### src/rtl/instr_loader.sv
// UART boot loader: collects a little-endian word count followed by that many
// little-endian instruction words and writes them into instruction memory.
module instr_loader #(
    parameter int unsigned MAX_WORDS = 4096,
    parameter logic [31:0] BASE_ADDR = 32'h0000_0000
) (
    input  logic        clk,
    input  logic        rst,
    input  logic        rx_valid,
    input  logic [7:0]  rx_data,
    output logic        io_sel,
    output logic        we,
    output logic        en,
    output logic [31:0] addr_io,
    output logic [31:0] din,
    output logic        done,
    output logic        err
);

    // state  | meaning
    // S_LEN  | collecting the 4-byte word count N
    // S_DATA | collecting instruction words, writing each as it completes
    // S_DONE | load finished, memory handed back to the processor
    // S_ERR  | declared count exceeded capacity, sticky until reset

    localparam int unsigned IDX_W = (MAX_WORDS > 1) ? $clog2(MAX_WORDS) : 1;
    localparam int unsigned CNT_W = $clog2(MAX_WORDS + 1);

    typedef enum logic [1:0] {
        S_LEN  = 2'd0,
        S_DATA = 2'd1,
        S_DONE = 2'd2,
        S_ERR  = 2'd3
    } state_e;

    state_e             state_q, state_d;
    logic [1:0]         byte_cnt_q;
    logic [31:0]        asm_q, asm_d;
    logic [CNT_W-1:0]   n_q;
    logic [IDX_W-1:0]   idx_q;
    logic               we_q;
    logic [31:0]        addr_q;
    logic [31:0]        din_q;

    logic               accept;
    logic               word_done;
    logic               last_word;
    logic               len_to_data;

    assign accept    = rx_valid && ((state_q == S_LEN) || (state_q == S_DATA));
    assign word_done = accept && (byte_cnt_q == 2'd3);
    assign last_word = ((CNT_W'(idx_q) + CNT_W'(1)) == n_q);
    assign len_to_data = (state_q == S_LEN) && word_done &&
                         (asm_d != 32'd0) && (asm_d <= 32'(MAX_WORDS));

    // Lane insert: the 4th byte lands in bits 31:24, completing the word in asm_d.
    always_comb begin
        asm_d = asm_q;
        asm_d[8*byte_cnt_q +: 8] = rx_data;
    end

    always_ff @(posedge clk or posedge rst) begin
        if (rst) begin
            state_q <= S_LEN;
        end else begin
            state_q <= state_d;
        end
    end

    always_comb begin
        state_d = state_q;
        case (state_q)
            S_LEN: begin
                if (word_done) begin
                    if (asm_d == 32'd0) begin
                        state_d = S_DONE;
                    end else if (asm_d > 32'(MAX_WORDS)) begin
                        state_d = S_ERR;
                    end else begin
                        state_d = S_DATA;
                    end
                end
            end
            S_DATA: begin
                if (we_q && last_word) begin
                    state_d = S_DONE;
                end
            end
            S_DONE:  state_d = S_DONE;
            S_ERR:   state_d = S_ERR;
            default: state_d = S_LEN;
        endcase
    end

    always_comb begin
        io_sel = 1'b0;
        done   = 1'b0;
        err    = 1'b0;
        case (state_q)
            S_LEN:   io_sel = 1'b1;
            S_DATA:  io_sel = 1'b1;
            S_DONE:  done   = 1'b1;
            S_ERR:   err    = 1'b1;
            default: io_sel = 1'b1;
        endcase
    end

    always_ff @(posedge clk or posedge rst) begin
        if (rst) begin
            byte_cnt_q <= 2'd0;
            asm_q      <= 32'd0;
        end else if (accept) begin
            byte_cnt_q <= byte_cnt_q + 2'd1;
            asm_q      <= asm_d;
        end
    end

    // Index advances in the cycle after the pulse so the pulse sees the old index.
    always_ff @(posedge clk or posedge rst) begin
        if (rst) begin
            n_q   <= '0;
            idx_q <= '0;
        end else if (len_to_data) begin
            n_q   <= asm_d[CNT_W-1:0];
            idx_q <= '0;
        end else if ((state_q == S_DATA) && we_q && !last_word) begin
            idx_q <= idx_q + IDX_W'(1);
        end
    end

    always_ff @(posedge clk or posedge rst) begin
        if (rst) begin
            we_q   <= 1'b0;
            addr_q <= BASE_ADDR;
            din_q  <= 32'd0;
        end else begin
            we_q <= (state_q == S_DATA) && word_done;
            if ((state_q == S_DATA) && word_done) begin
                addr_q <= BASE_ADDR + (32'(idx_q) << 2);
                din_q  <= asm_d;
            end
        end
    end

    assign we      = we_q;
    assign en      = we_q;
    assign addr_io = addr_q;
    assign din     = din_q;

endmodule

### config.mk
export PLATFORM = asap7
export DESIGN_NAME = instr_loader
export DESIGN_NICKNAME = d
export VERILOG_FILES = /design/src/rtl/instr_loader.sv
export SDC_FILE = /design/constraint.sdc
export NUM_CORES = 1
export LEC_CHECK = 0
export BUFFER_PORTS_ARGS = -buffer_cell BUFx4_ASAP7_75t_R
export CAP_MARGIN = 5
export CORE_UTILIZATION = 50
export CORNER = TC
export CTS_CLUSTER_DIAMETER = 40
export DETAILED_ROUTE_END_ITERATION = 16
export PLACE_DENSITY = 0.74
export SYNTH_ARGS = -nofsm -noshare
export SYNTH_HDL_FRONTEND = slang
export SYNTH_SLANG_ARGS = --single-unit
### constraint.sdc
# times in ps, capacitances in fF
create_clock -name clk -period 430 [get_ports clk]
set_input_delay 0 -clock clk [delete_from_list [all_inputs] [get_ports clk]]
set_output_delay 0 -clock clk [all_outputs]
set_load 3 [all_outputs]
==> results_dict.tcl, run 1 <==
set metrics [dict create \
    die_area_um2 236 \
    final_net_count 859 \
    die_h_um 15.4 \
    status "complete, no violations" \
    rr_worst_depth 9 \
    synth_most_common_cell "DFFASRHQNx1" \
    drt-total-wl_um 1900 \
    io_pins 80 \
    drt-wirelength-per-cell_um 1.99 \
    critPathMaxFanout 37 \
    dp_hpwl_um 1330 \
    clock_skew_ps 5.72 \
    timing.final.crit_share_pct 97.9 \
    drv_slew 0 \
    power_leakage_nw 77.9 \
    rr_startpoint "byte_cnt_q[1]" \
    grt_max_degree 75 \
    h-tree-depth 3 \
    yosysSeqAreaShare_pct 44.9 \
    drtAntennaViolNets 0 \
    power_mw 1.38 \
    synth_warnings 1 \
    clk_latency_ps 70 \
    cts_sinks 106 \
    synth_top_area_share_pct 44.9 \
    netlist_area_um2 89.5 \
    r2r_slack_ps 9 \
    async_flop_share_pct 100 \
    rows 49 \
    startpoint "byte_cnt_q[1]" \
    drive_gt1_share_pct 29.8 \
    dr.pass1.iters 4 \
    die_x_um 15.4 \
    cp.required_ps 484 \
    cts-root-buf "BUFx4" \
    rsz0062_at_grt "no" \
    viasPerCell 6.82 \
    cts_buffer_depth 2 \
    clk_pin_slew_ps 33 \
    power_density_mw_per_mm2 13100 \
    synth.top_cells.by_area "DFFASRHQNx1 45%, AO21x1 7.4%, OA21x2 6.7%, NOR2x1 5.9%, NAND2x1 5.4%" \
    drt_iter0_drc 230 \
    start_kind "flop" \
    grt_usage_pct 9.99 \
    setup_violations 0 \
    dr_total_vias 6486 \
    drcViolationCount 0 \
    synth_ff_type "DFFASRHQNx1" \
    coreArea_um2 176 \
    yosys.area.top_type "DFFASRHQNx1" \
    numCtsBuffers 9 \
    arrival_ps 474 \
    holdCritPathClass "primary input to flop" \
    synth_seq_cells 106 \
    setup_tns_ps 0 \
    worst_slew_pin_slew_ps 266 \
    end_kind "flop" \
    avgSynthCellArea_um2 0.135 \
    io_buffer_count 59 \
    cts_tree "done" \
    path_class "flop to flop" \
    drv_cap 0 \
    n_antenna_cell 0 \
    ir_drop_uv 3620 \
    grt_pass1_wl_um 2980 \
    fmax_mhz 2380 \
    synth_common_cells "106 x DFFASRHQNx1, 91 x INVx1, 76 x AO21x1, 60 x NOR2x1, 59 x OA21x2" \
    gp_congestion 0.613 \
    slew_headroom_pct 17.0 \
    cp-endpoint "idx_q[9]" \
    initial_utilization_pct 50.7 \
    overflow 0 \
    r2r_end "idx_q[9]" \
    hold_viol 0 \
    synth.distinct_cells 39 \
    grt_pass1_vias 5950 \
    fin_crit_ps 421 \
    area_delta_synth_final_pct 17.4 \
    syn_inst 665 \
]
## kinds of logic after synthesis
| group | count (synthesis) | share of synthesized area [%] |
|---|---|---|
| AO/OA/AOI/OAI | 166 | 18.6 |
| XOR/XNOR | 24 | 4.32 |
| buffers and inverters | 149 | 9.47 |
| flip-flops | 106 | 44.9 |
| other | 2 | 0.0978 |
| AND/OR/NAND/NOR | 218 | 22.6 |
## where the power goes
| part | internal, mW | total, mW | switching [mW] | leakage [nW] |
|---|---|---|---|---|
| combinational | 0.358 | 0.696 | 0.338 | 57.0 |
| clock | 0.0474 | 0.154 | 0.106 | 1.87 |
| sequential | 0.437 | 0.528 | 0.0910 | 19.0 |
| total | 0.842 | 1.38 | 0.535 | 77.9 |
## per-stage QoR
stage                     worst slack (ps)  utilization, %  instances  cell area (um2)  hold WS (ps)
after floorplan                       11.7               -        789             94.9          25.4
after global placement                23.2            57.7        914              102          42.3
after detailed placement              12.3            57.7        914              102          42.5
after CTS                             6.91            59.4        949              105          1.10
after global routing                  3.00            59.5        951              105         0.187
final                                 9.14            59.5        951              105          2.75
## sequential cells by signal, indices dropped and copies added (netlist names)
| name | count |
|---|---|
| addr_io | 12 |
| asm_q | 32 |
| byte_cnt_q | 2 |
| din | 32 |
| en | 1 |
| idx_q | 12 |
| n_q | 13 |
| state_q | 2 |
## worst max-delay path, cell delays in order, from the launching register on
cell	delay [ps]
DFFASRHQNx1	100
NAND2x1	43
AND5x1	52
AOI21x1	13
OR5x1	52
AO21x1	29
NAND3x1	19
BUFx10	34
AND4x1	35
AO21x1	17
## cells in the final DEF, fill, tap and decap left out, types with 2 or more instances in the layout
master | Yosys | final
AND2x2 | 24 | 24
AND3x1 | 21 | 21
AND3x2 | 2 | 2
AND4x1 | 8 | 8
AND5x1 | 10 | 10
AO21x1 | 76 | 76
AO22x1 | 2 | 2
AO32x1 | 3 | 3
AOI21x1 | 8 | 8
BUFx2 | 56 | 20
BUFx3 | 0 | 23
BUFx4 | 0 | 68
BUFx6f | 1 | 3
DFFASRHQNx1 | 106 | 106
INVx1 | 91 | 89
INVx3 | 0 | 3
INVx5 | 0 | 3
NAND2x1 | 55 | 55
NAND3x1 | 3 | 3
NOR2x1 | 60 | 60
OA211x2 | 8 | 8
OA21x2 | 59 | 59
OAI21x1 | 3 | 3
OR2x2 | 7 | 7
OR3x1 | 9 | 9
OR4x1 | 7 | 7
OR5x1 | 9 | 9
TIEHIx1 | 1 | 106
TIELOx1 | 1 | 20
XNOR2x2 | 16 | 16
XOR2x2 | 7 | 7
## layer usage
layer / GRT usage [%] / wire, um
M2: 22.6 / 661
M6: 0 / 0
M5: 3.31 / 67
M4: 2.56 / 188
M3: 20.4 / 979
M7: 0 / 0
## worst min path at each step
stage / from / endpoint / slack [ps] / depth (start not counted)
after floorplan: rx_data[2] / din[18] / 25 / 3
after global placement: rx_data[4] / din[28] / 42 / 2
after detailed placement: rx_data[4] / asm_q[28] / 42 / 2
after CTS: rx_data[6] / din[22] / 1 / 5
after global routing: rx_data[7] / n_q[7] / 0.2 / 4
final: rx_data[7] / n_q[7] / 3 / 4
## repair_timing
action                                 CTS  global route
endpoints found under the hold margin  136            11
resized for setup                        0             1
hold buffers                            19             1
setup buffers                            0             1
setup endpoints to repair                0            16
## final cells by class
cell class / instances / area [um2]
clock inverters: 7 / 0.656
multi-input cells: 408 / 40.7
clock buffers: 9 / 0.919
fillers: 961 / 71.5
well taps: 98 / 2.86
flip-flops and latches: 106 / 40.2
tie cells: 126 / 5.51
inverters: 91 / 4.02
repair buffers: 106 / 10.1
Note: power is estimated with default switching activity, not from simulation.
==> run 2, diff against run 1 <==
--- a/config.mk
+++ b/config.mk
@@ -11,7 +11,7 @@
 export CORNER = TC
 export CTS_CLUSTER_DIAMETER = 40
 export DETAILED_ROUTE_END_ITERATION = 16
-export PLACE_DENSITY = 0.74
+export PLACE_DENSITY_LB_ADDON = 0.3
 export SYNTH_ARGS = -nofsm -noshare
 export SYNTH_HDL_FRONTEND = slang
 export SYNTH_SLANG_ARGS = --single-unit
==> results_dict.tcl, run 2 (synthesized netlist as in run 1, its figures left out) <==
set metrics [dict create \
    status "complete, no violations" \
    cp.required_ps 492 \
    coreArea_um2 176 \
    busiest_layer "M2" \
    fin_crit_ps 421 \
    fmax_mhz 2370 \
    grt_use_m4_pct 2.28 \
    placed_area_um2 101 \
    seq_area_um2 40.2 \
    io_pins 80 \
    critPathMaxFanout 16 \
    clk_latency_ps 69 \
    dp_hpwl_um 1290 \
    drt_iter0_drc 143 \
    grt_max_degree 71 \
    power_density_mw_per_mm2 13200 \
    viasPerCell 6.86 \
    cts_tree "done" \
    timing.final.crit_share_pct 97.9 \
    use_m2_pct 22.6 \
    power_leakage_nw 78.0 \
    setup_tns_ps 0 \
    overflow 0 \
    numCtsBuffers 9 \
    design_area_um2 105 \
    gp_congestion 0.603 \
    worst_slew_pin_slew_ps 153 \
    clock_skew_ps 5.84 \
    drtAntennaViolNets 0 \
    grt_pass1_vias 5939 \
    cts_sinks 106 \
    cts-root-buf "BUFx4" \
    ir_drop_uv 3500 \
    drv_cap 0 \
    arrival_ps 484 \
    drive_gt1_share_pct 29.5 \
    dr.pass1.iters 3 \
    io_buffer_count 59 \
    cts_buffer_depth 2 \
    drt-total-wl_um 1850 \
    holdCritPathClass "primary input to flop" \
    slew_headroom_pct 52.3 \
    drt-wirelength-per-cell_um 1.95 \
    end_kind "flop" \
    die_area_um2 236 \
    fillers 934 \
    gr-usage-m3_pct 20.1 \
    grt_usage_pct 9.82 \
    h-tree-depth 3 \
    drcViolationCount 0 \
    path_class "flop to flop" \
    fin_ws_ps 8.87 \
    area_delta_synth_final_pct 17.5 \
    drv_slew 0 \
    die_h_um 15.4 \
    n_antenna_cell 0 \
    grt_pass1_wl_um 2940 \
    dr_total_vias 6505 \
    whs_ps 3.28 \
    initial_utilization_pct 50.7 \
    hold_viol 0 \
    clk_pin_slew_ps 32 \
    die_x_um 15.4 \
    final_cell_mix "106 x DFFASRHQNx1, 106 x TIEHIx1, 89 x INVx1, 76 x AO21x1, 68 x BUFx4" \
    preCtsSetupSlack_ps -4.05 \
    rsz0062_at_grt "no" \
    setup_violations 0 \
    final_net_count 857 \
    start_kind "flop" \
    multi_input_area_um2 40.7 \
    rows 49 \
]
[run 2: cell count changes in the layout (fill, tap and decap cells not counted)]
| cell | before | now |
|---|---|---|
| BUFx10 | 1 | 2 |
| BUFx2 | 20 | 22 |
| BUFx3 | 23 | 16 |
| BUFx6f | 3 | 7 |
| BUFx8 | 0 | 1 |
| INVx4 | 1 | 0 |
| INVx5 | 3 | 1 |
| INVx6 | 1 | 0 |
[run 2: metrics by stage]
stage / std cells / total power, mW / utilization, %
4_1_cts: 946 / 1.38 / 59.4
3_5_place_dp: 909 / 1.22 / 57.5
2_1_floorplan: 789 / 1.05 / -
6_report: 948 / 1.39 / 59.6
3_3_place_gp: 909 / 1.21 / 57.5
5_1_grt: 948 / 1.43 / 59.6
[run 2: what timing repair did]
action                     CTS  global route
hold endpoints to repair    99             0
setup buffers                0             2
hold buffers                22             0
setup endpoints to repair    9             7
gates resized for setup      1             0
[run 2: per-layer routing]
layer  part of all wire, %  vias to the layer above  routed length (um)
M4                     9.7                       74                 180
M3                      51                      402                 948
M6                       0                        0                   0
M5                     3.3                        0                  62
M7                       0                        -                   0
M2                      36                     3637                 662
M1                       -                     2392                   -
[run 2: area by class of cell]
| cell class | instances | area share (%) |
|---|---|---|
| clock buffers | 12 | 1.43 |
| clock inverters | 3 | 0.236 |
| inverters | 91 | 3.83 |
| multi-input cells | 408 | 38.7 |
| flip-flops and latches | 106 | 38.2 |
| well taps | 98 | 2.72 |
| tie cells | 126 | 5.24 |
| repair buffers | 104 | 9.56 |
[run 2: worst max-delay path, stage by stage (launching register included)]
cell and delay, ps:
DFFASRHQNx1 66, OR4x1 70, BUFx3 38, OA21x2 25
OA21x2 23, OR4x1 36, OR5x1 55, AND2x4 37
AO21x1 26, OA211x2 36
[run 2: final timing paths]
kind                       slack [ps]        from    endpoint  cells after the start
max in group asynchronous         324         rst      din[8]                      7
max                                 9    idx_q[3]    idx_q[4]                      9
min in group asynchronous           8         rst      din[3]                      6
min reg2reg                        69  addr_io[3]  addr_io[3]                      2
min                                 3  rx_data[4]   asm_q[28]                      4
max reg2reg                         9    idx_q[3]    idx_q[4]                      9
[run 2: power by group]
| part | internal [mW] | switching, mW | total [mW] |
|---|---|---|---|
| Combinational | 0.356 | 0.338 | 0.695 |
| Clock | 0.0686 | 0.0961 | 0.165 |
| Sequential | 0.437 | 0.0908 | 0.528 |
| Total | 0.862 | 0.525 | 1.39 |
==> run 3, diff against run 2 <==
==> constraint.sdc (replaced) <==
# times in ps, capacitances in fF
create_clock -name clk -period 346 [get_ports clk]
set_input_delay 0 -clock clk [delete_from_list [all_inputs] [get_ports clk]]
set_output_delay 0 -clock clk [all_outputs]
set_load 3 [all_outputs]
==> results_dict.tcl, run 3 (synthesized netlist as in run 1, its figures left out) <==
set metrics [dict create \
    slew_headroom_pct 47.2 \
    grt_max_degree 60 \
    setup_tns_ps -972 \
    dr.pass1.iters 4 \
    clk_latency_ps 69 \
    n_antenna_cell 0 \
    grt_usage_pct 10.5 \
    end_kind "flop" \
    area_delta_synth_final_pct 29.3 \
    io_pins 80 \
    cts_sinks 106 \
    numCtsBuffers 9 \
    cts_buffer_depth 2 \
    whs_ps 4.33 \
    pwr-share-seq_pct 36.0 \
    final_net_count 930 \
    placedCellCount 958 \
    start_kind "flop" \
    ir_drop_uv 4820 \
    cts_tree "done" \
    clock_skew_ps 5.64 \
    grt_pass1_wl_um 3110 \
    seq_area_um2 40.2 \
    critPathMaxFanout 10 \
    clk_pin_slew_ps 32 \
    power_leakage_nw 99.1 \
    arrival_ps 451 \
    switching_power_mw 0.698 \
    gp_congestion 0.592 \
    violations "negative setup slack" \
    hold_viol 0 \
    rsz0062_at_grt "yes" \
    fmax_mhz 2510 \
    cts-root-buf "BUFx4" \
    drive_gt1_share_pct 38.1 \
    drt-wirelength-per-cell_um 2.05 \
    worst_slew_pin_slew_ps 169 \
    cp.required_ps 399 \
    overflow 0 \
    design_area_um2 116 \
    drt-total-wl_um 2090 \
    setup_violations 27 \
    drtAntennaViolNets 0 \
    multi_input_area_um2 43.0 \
    viasPerCell 6.73 \
    final_cells 1022 \
    clockPowerShare_pct 10.5 \
    timing.final.crit_share_pct 115 \
    drv_slew 0 \
    internal-power_mw 1.13 \
    holdCritPathClass "primary input to flop" \
    drv_cap 0 \
    h-tree-depth 3 \
    dp_hpwl_um 1390 \
    drcViolationCount 0 \
    placed_area_um2 107 \
    rows 49 \
    p_sw_share_pct 38.1 \
    grt_pass1_vias 6246 \
    combPwrFrac_pct 53.4 \
    power_density_mw_per_mm2 15800 \
    dr_total_vias 6881 \
    path_class "flop to flop" \
    final_cell_mix "106 x DFFASRHQNx1, 106 x TIEHIx1, 87 x INVx1, 75 x AO21x1, 73 x BUFx3" \
    status "finished with violations" \
    coreArea_um2 176 \
    die_h_um 15.4 \
    initial_utilization_pct 50.7 \
    fin_crit_ps 398 \
    fin_ws_ps -52.1 \
    die_x_um 15.4 \
    drt_iter0_drc 152 \
    die_area_um2 236 \
    io_buffer_count 59 \
    fillers 880 \
]
## run 3: cell count changes in the layout (fill, tap and decap cells not counted), sizes merged
| cell | delta |
|---|---|
| AND2 | +1 |
| INV | +2 |
| BUF | +70 |
| CKINVDC | +1 |
## run 3: what timing repair did
item / 4_1_cts / 5_1_grt
endpoints found under the hold margin: 106 / 4
gates cloned: 4 / 5
resized for setup: 24 / 23
setup endpoints to repair: 27 / 44
setup buffers: 7 / 12
pin swaps: 5 / 10
hold buffers: 18 / 3
## run 3: path summary, 6_finish.rpt
kind                             from     endpoint  slack, ps  cells past startpoint
setup / recovery             idx_q[3]     idx_q[0]        -52                      9
hold / removal             rx_data[5]       n_q[5]          4                      4
setup reg to reg             idx_q[3]     idx_q[0]        -52                      9
hold reg to reg            addr_io[5]   addr_io[5]         69                      2
max in group asynchronous         rst     asm_q[3]        206                      6
min in group asynchronous         rst  addr_io[13]         12                      5
## run 3: layout make-up
cell class	count	share of cell area, %
tie	126	4.76
sequential	106	34.7
clock inverter	6	0.706
tap	98	2.47
timing repair buffer	176	15.8
clock buffer	10	0.857
multi-input combinational	409	37.2
inverter	91	3.55
## run 3: worst max-delay path: stages, from the launching register on
cell and delay [ps]:
DFFASRHQNx1 68, OR4x1 42, BUFx6f 24, OR4x1 44
OR2x2 30, XOR2x2 27, OR5x1 57, AND2x6 38
XNOR2x2 31, AND2x2 20
## run 3: metal layers
layer  track usage, %  routed length (um)  vias up
M2               22.9                 688     3782
M3               22.1                1110      485
M5               2.55                  62        2
M6             0.0276                   0        2
M1                  -                   -     2539
M4               3.24                 229       71
M7              0.198                   3        -
## run 3: power by group through the flow
stage / registers, mW / logic (mW) / clock network, mW
floorplan: 0.654 / 0.662 / 0
global placement: 0.666 / 0.915 / 0
detailed placement: 0.669 / 0.924 / 0
CTS: 0.657 / 0.943 / 0.194
global route: 0.668 / 1.02 / 0.205
finish: 0.660 / 0.978 / 0.193
## run 3: metrics by stage
stage	utilization (%)	worst slack, ps	power (mW)
after floorplan	-	-67.7	1.32
after global placement	60.6	-40.4	1.58
after detailed placement	60.6	-48.3	1.59
after CTS	63.8	-48.9	1.79
after global routing	65.6	-57.7	1.89
final	65.6	-52.1	1.83
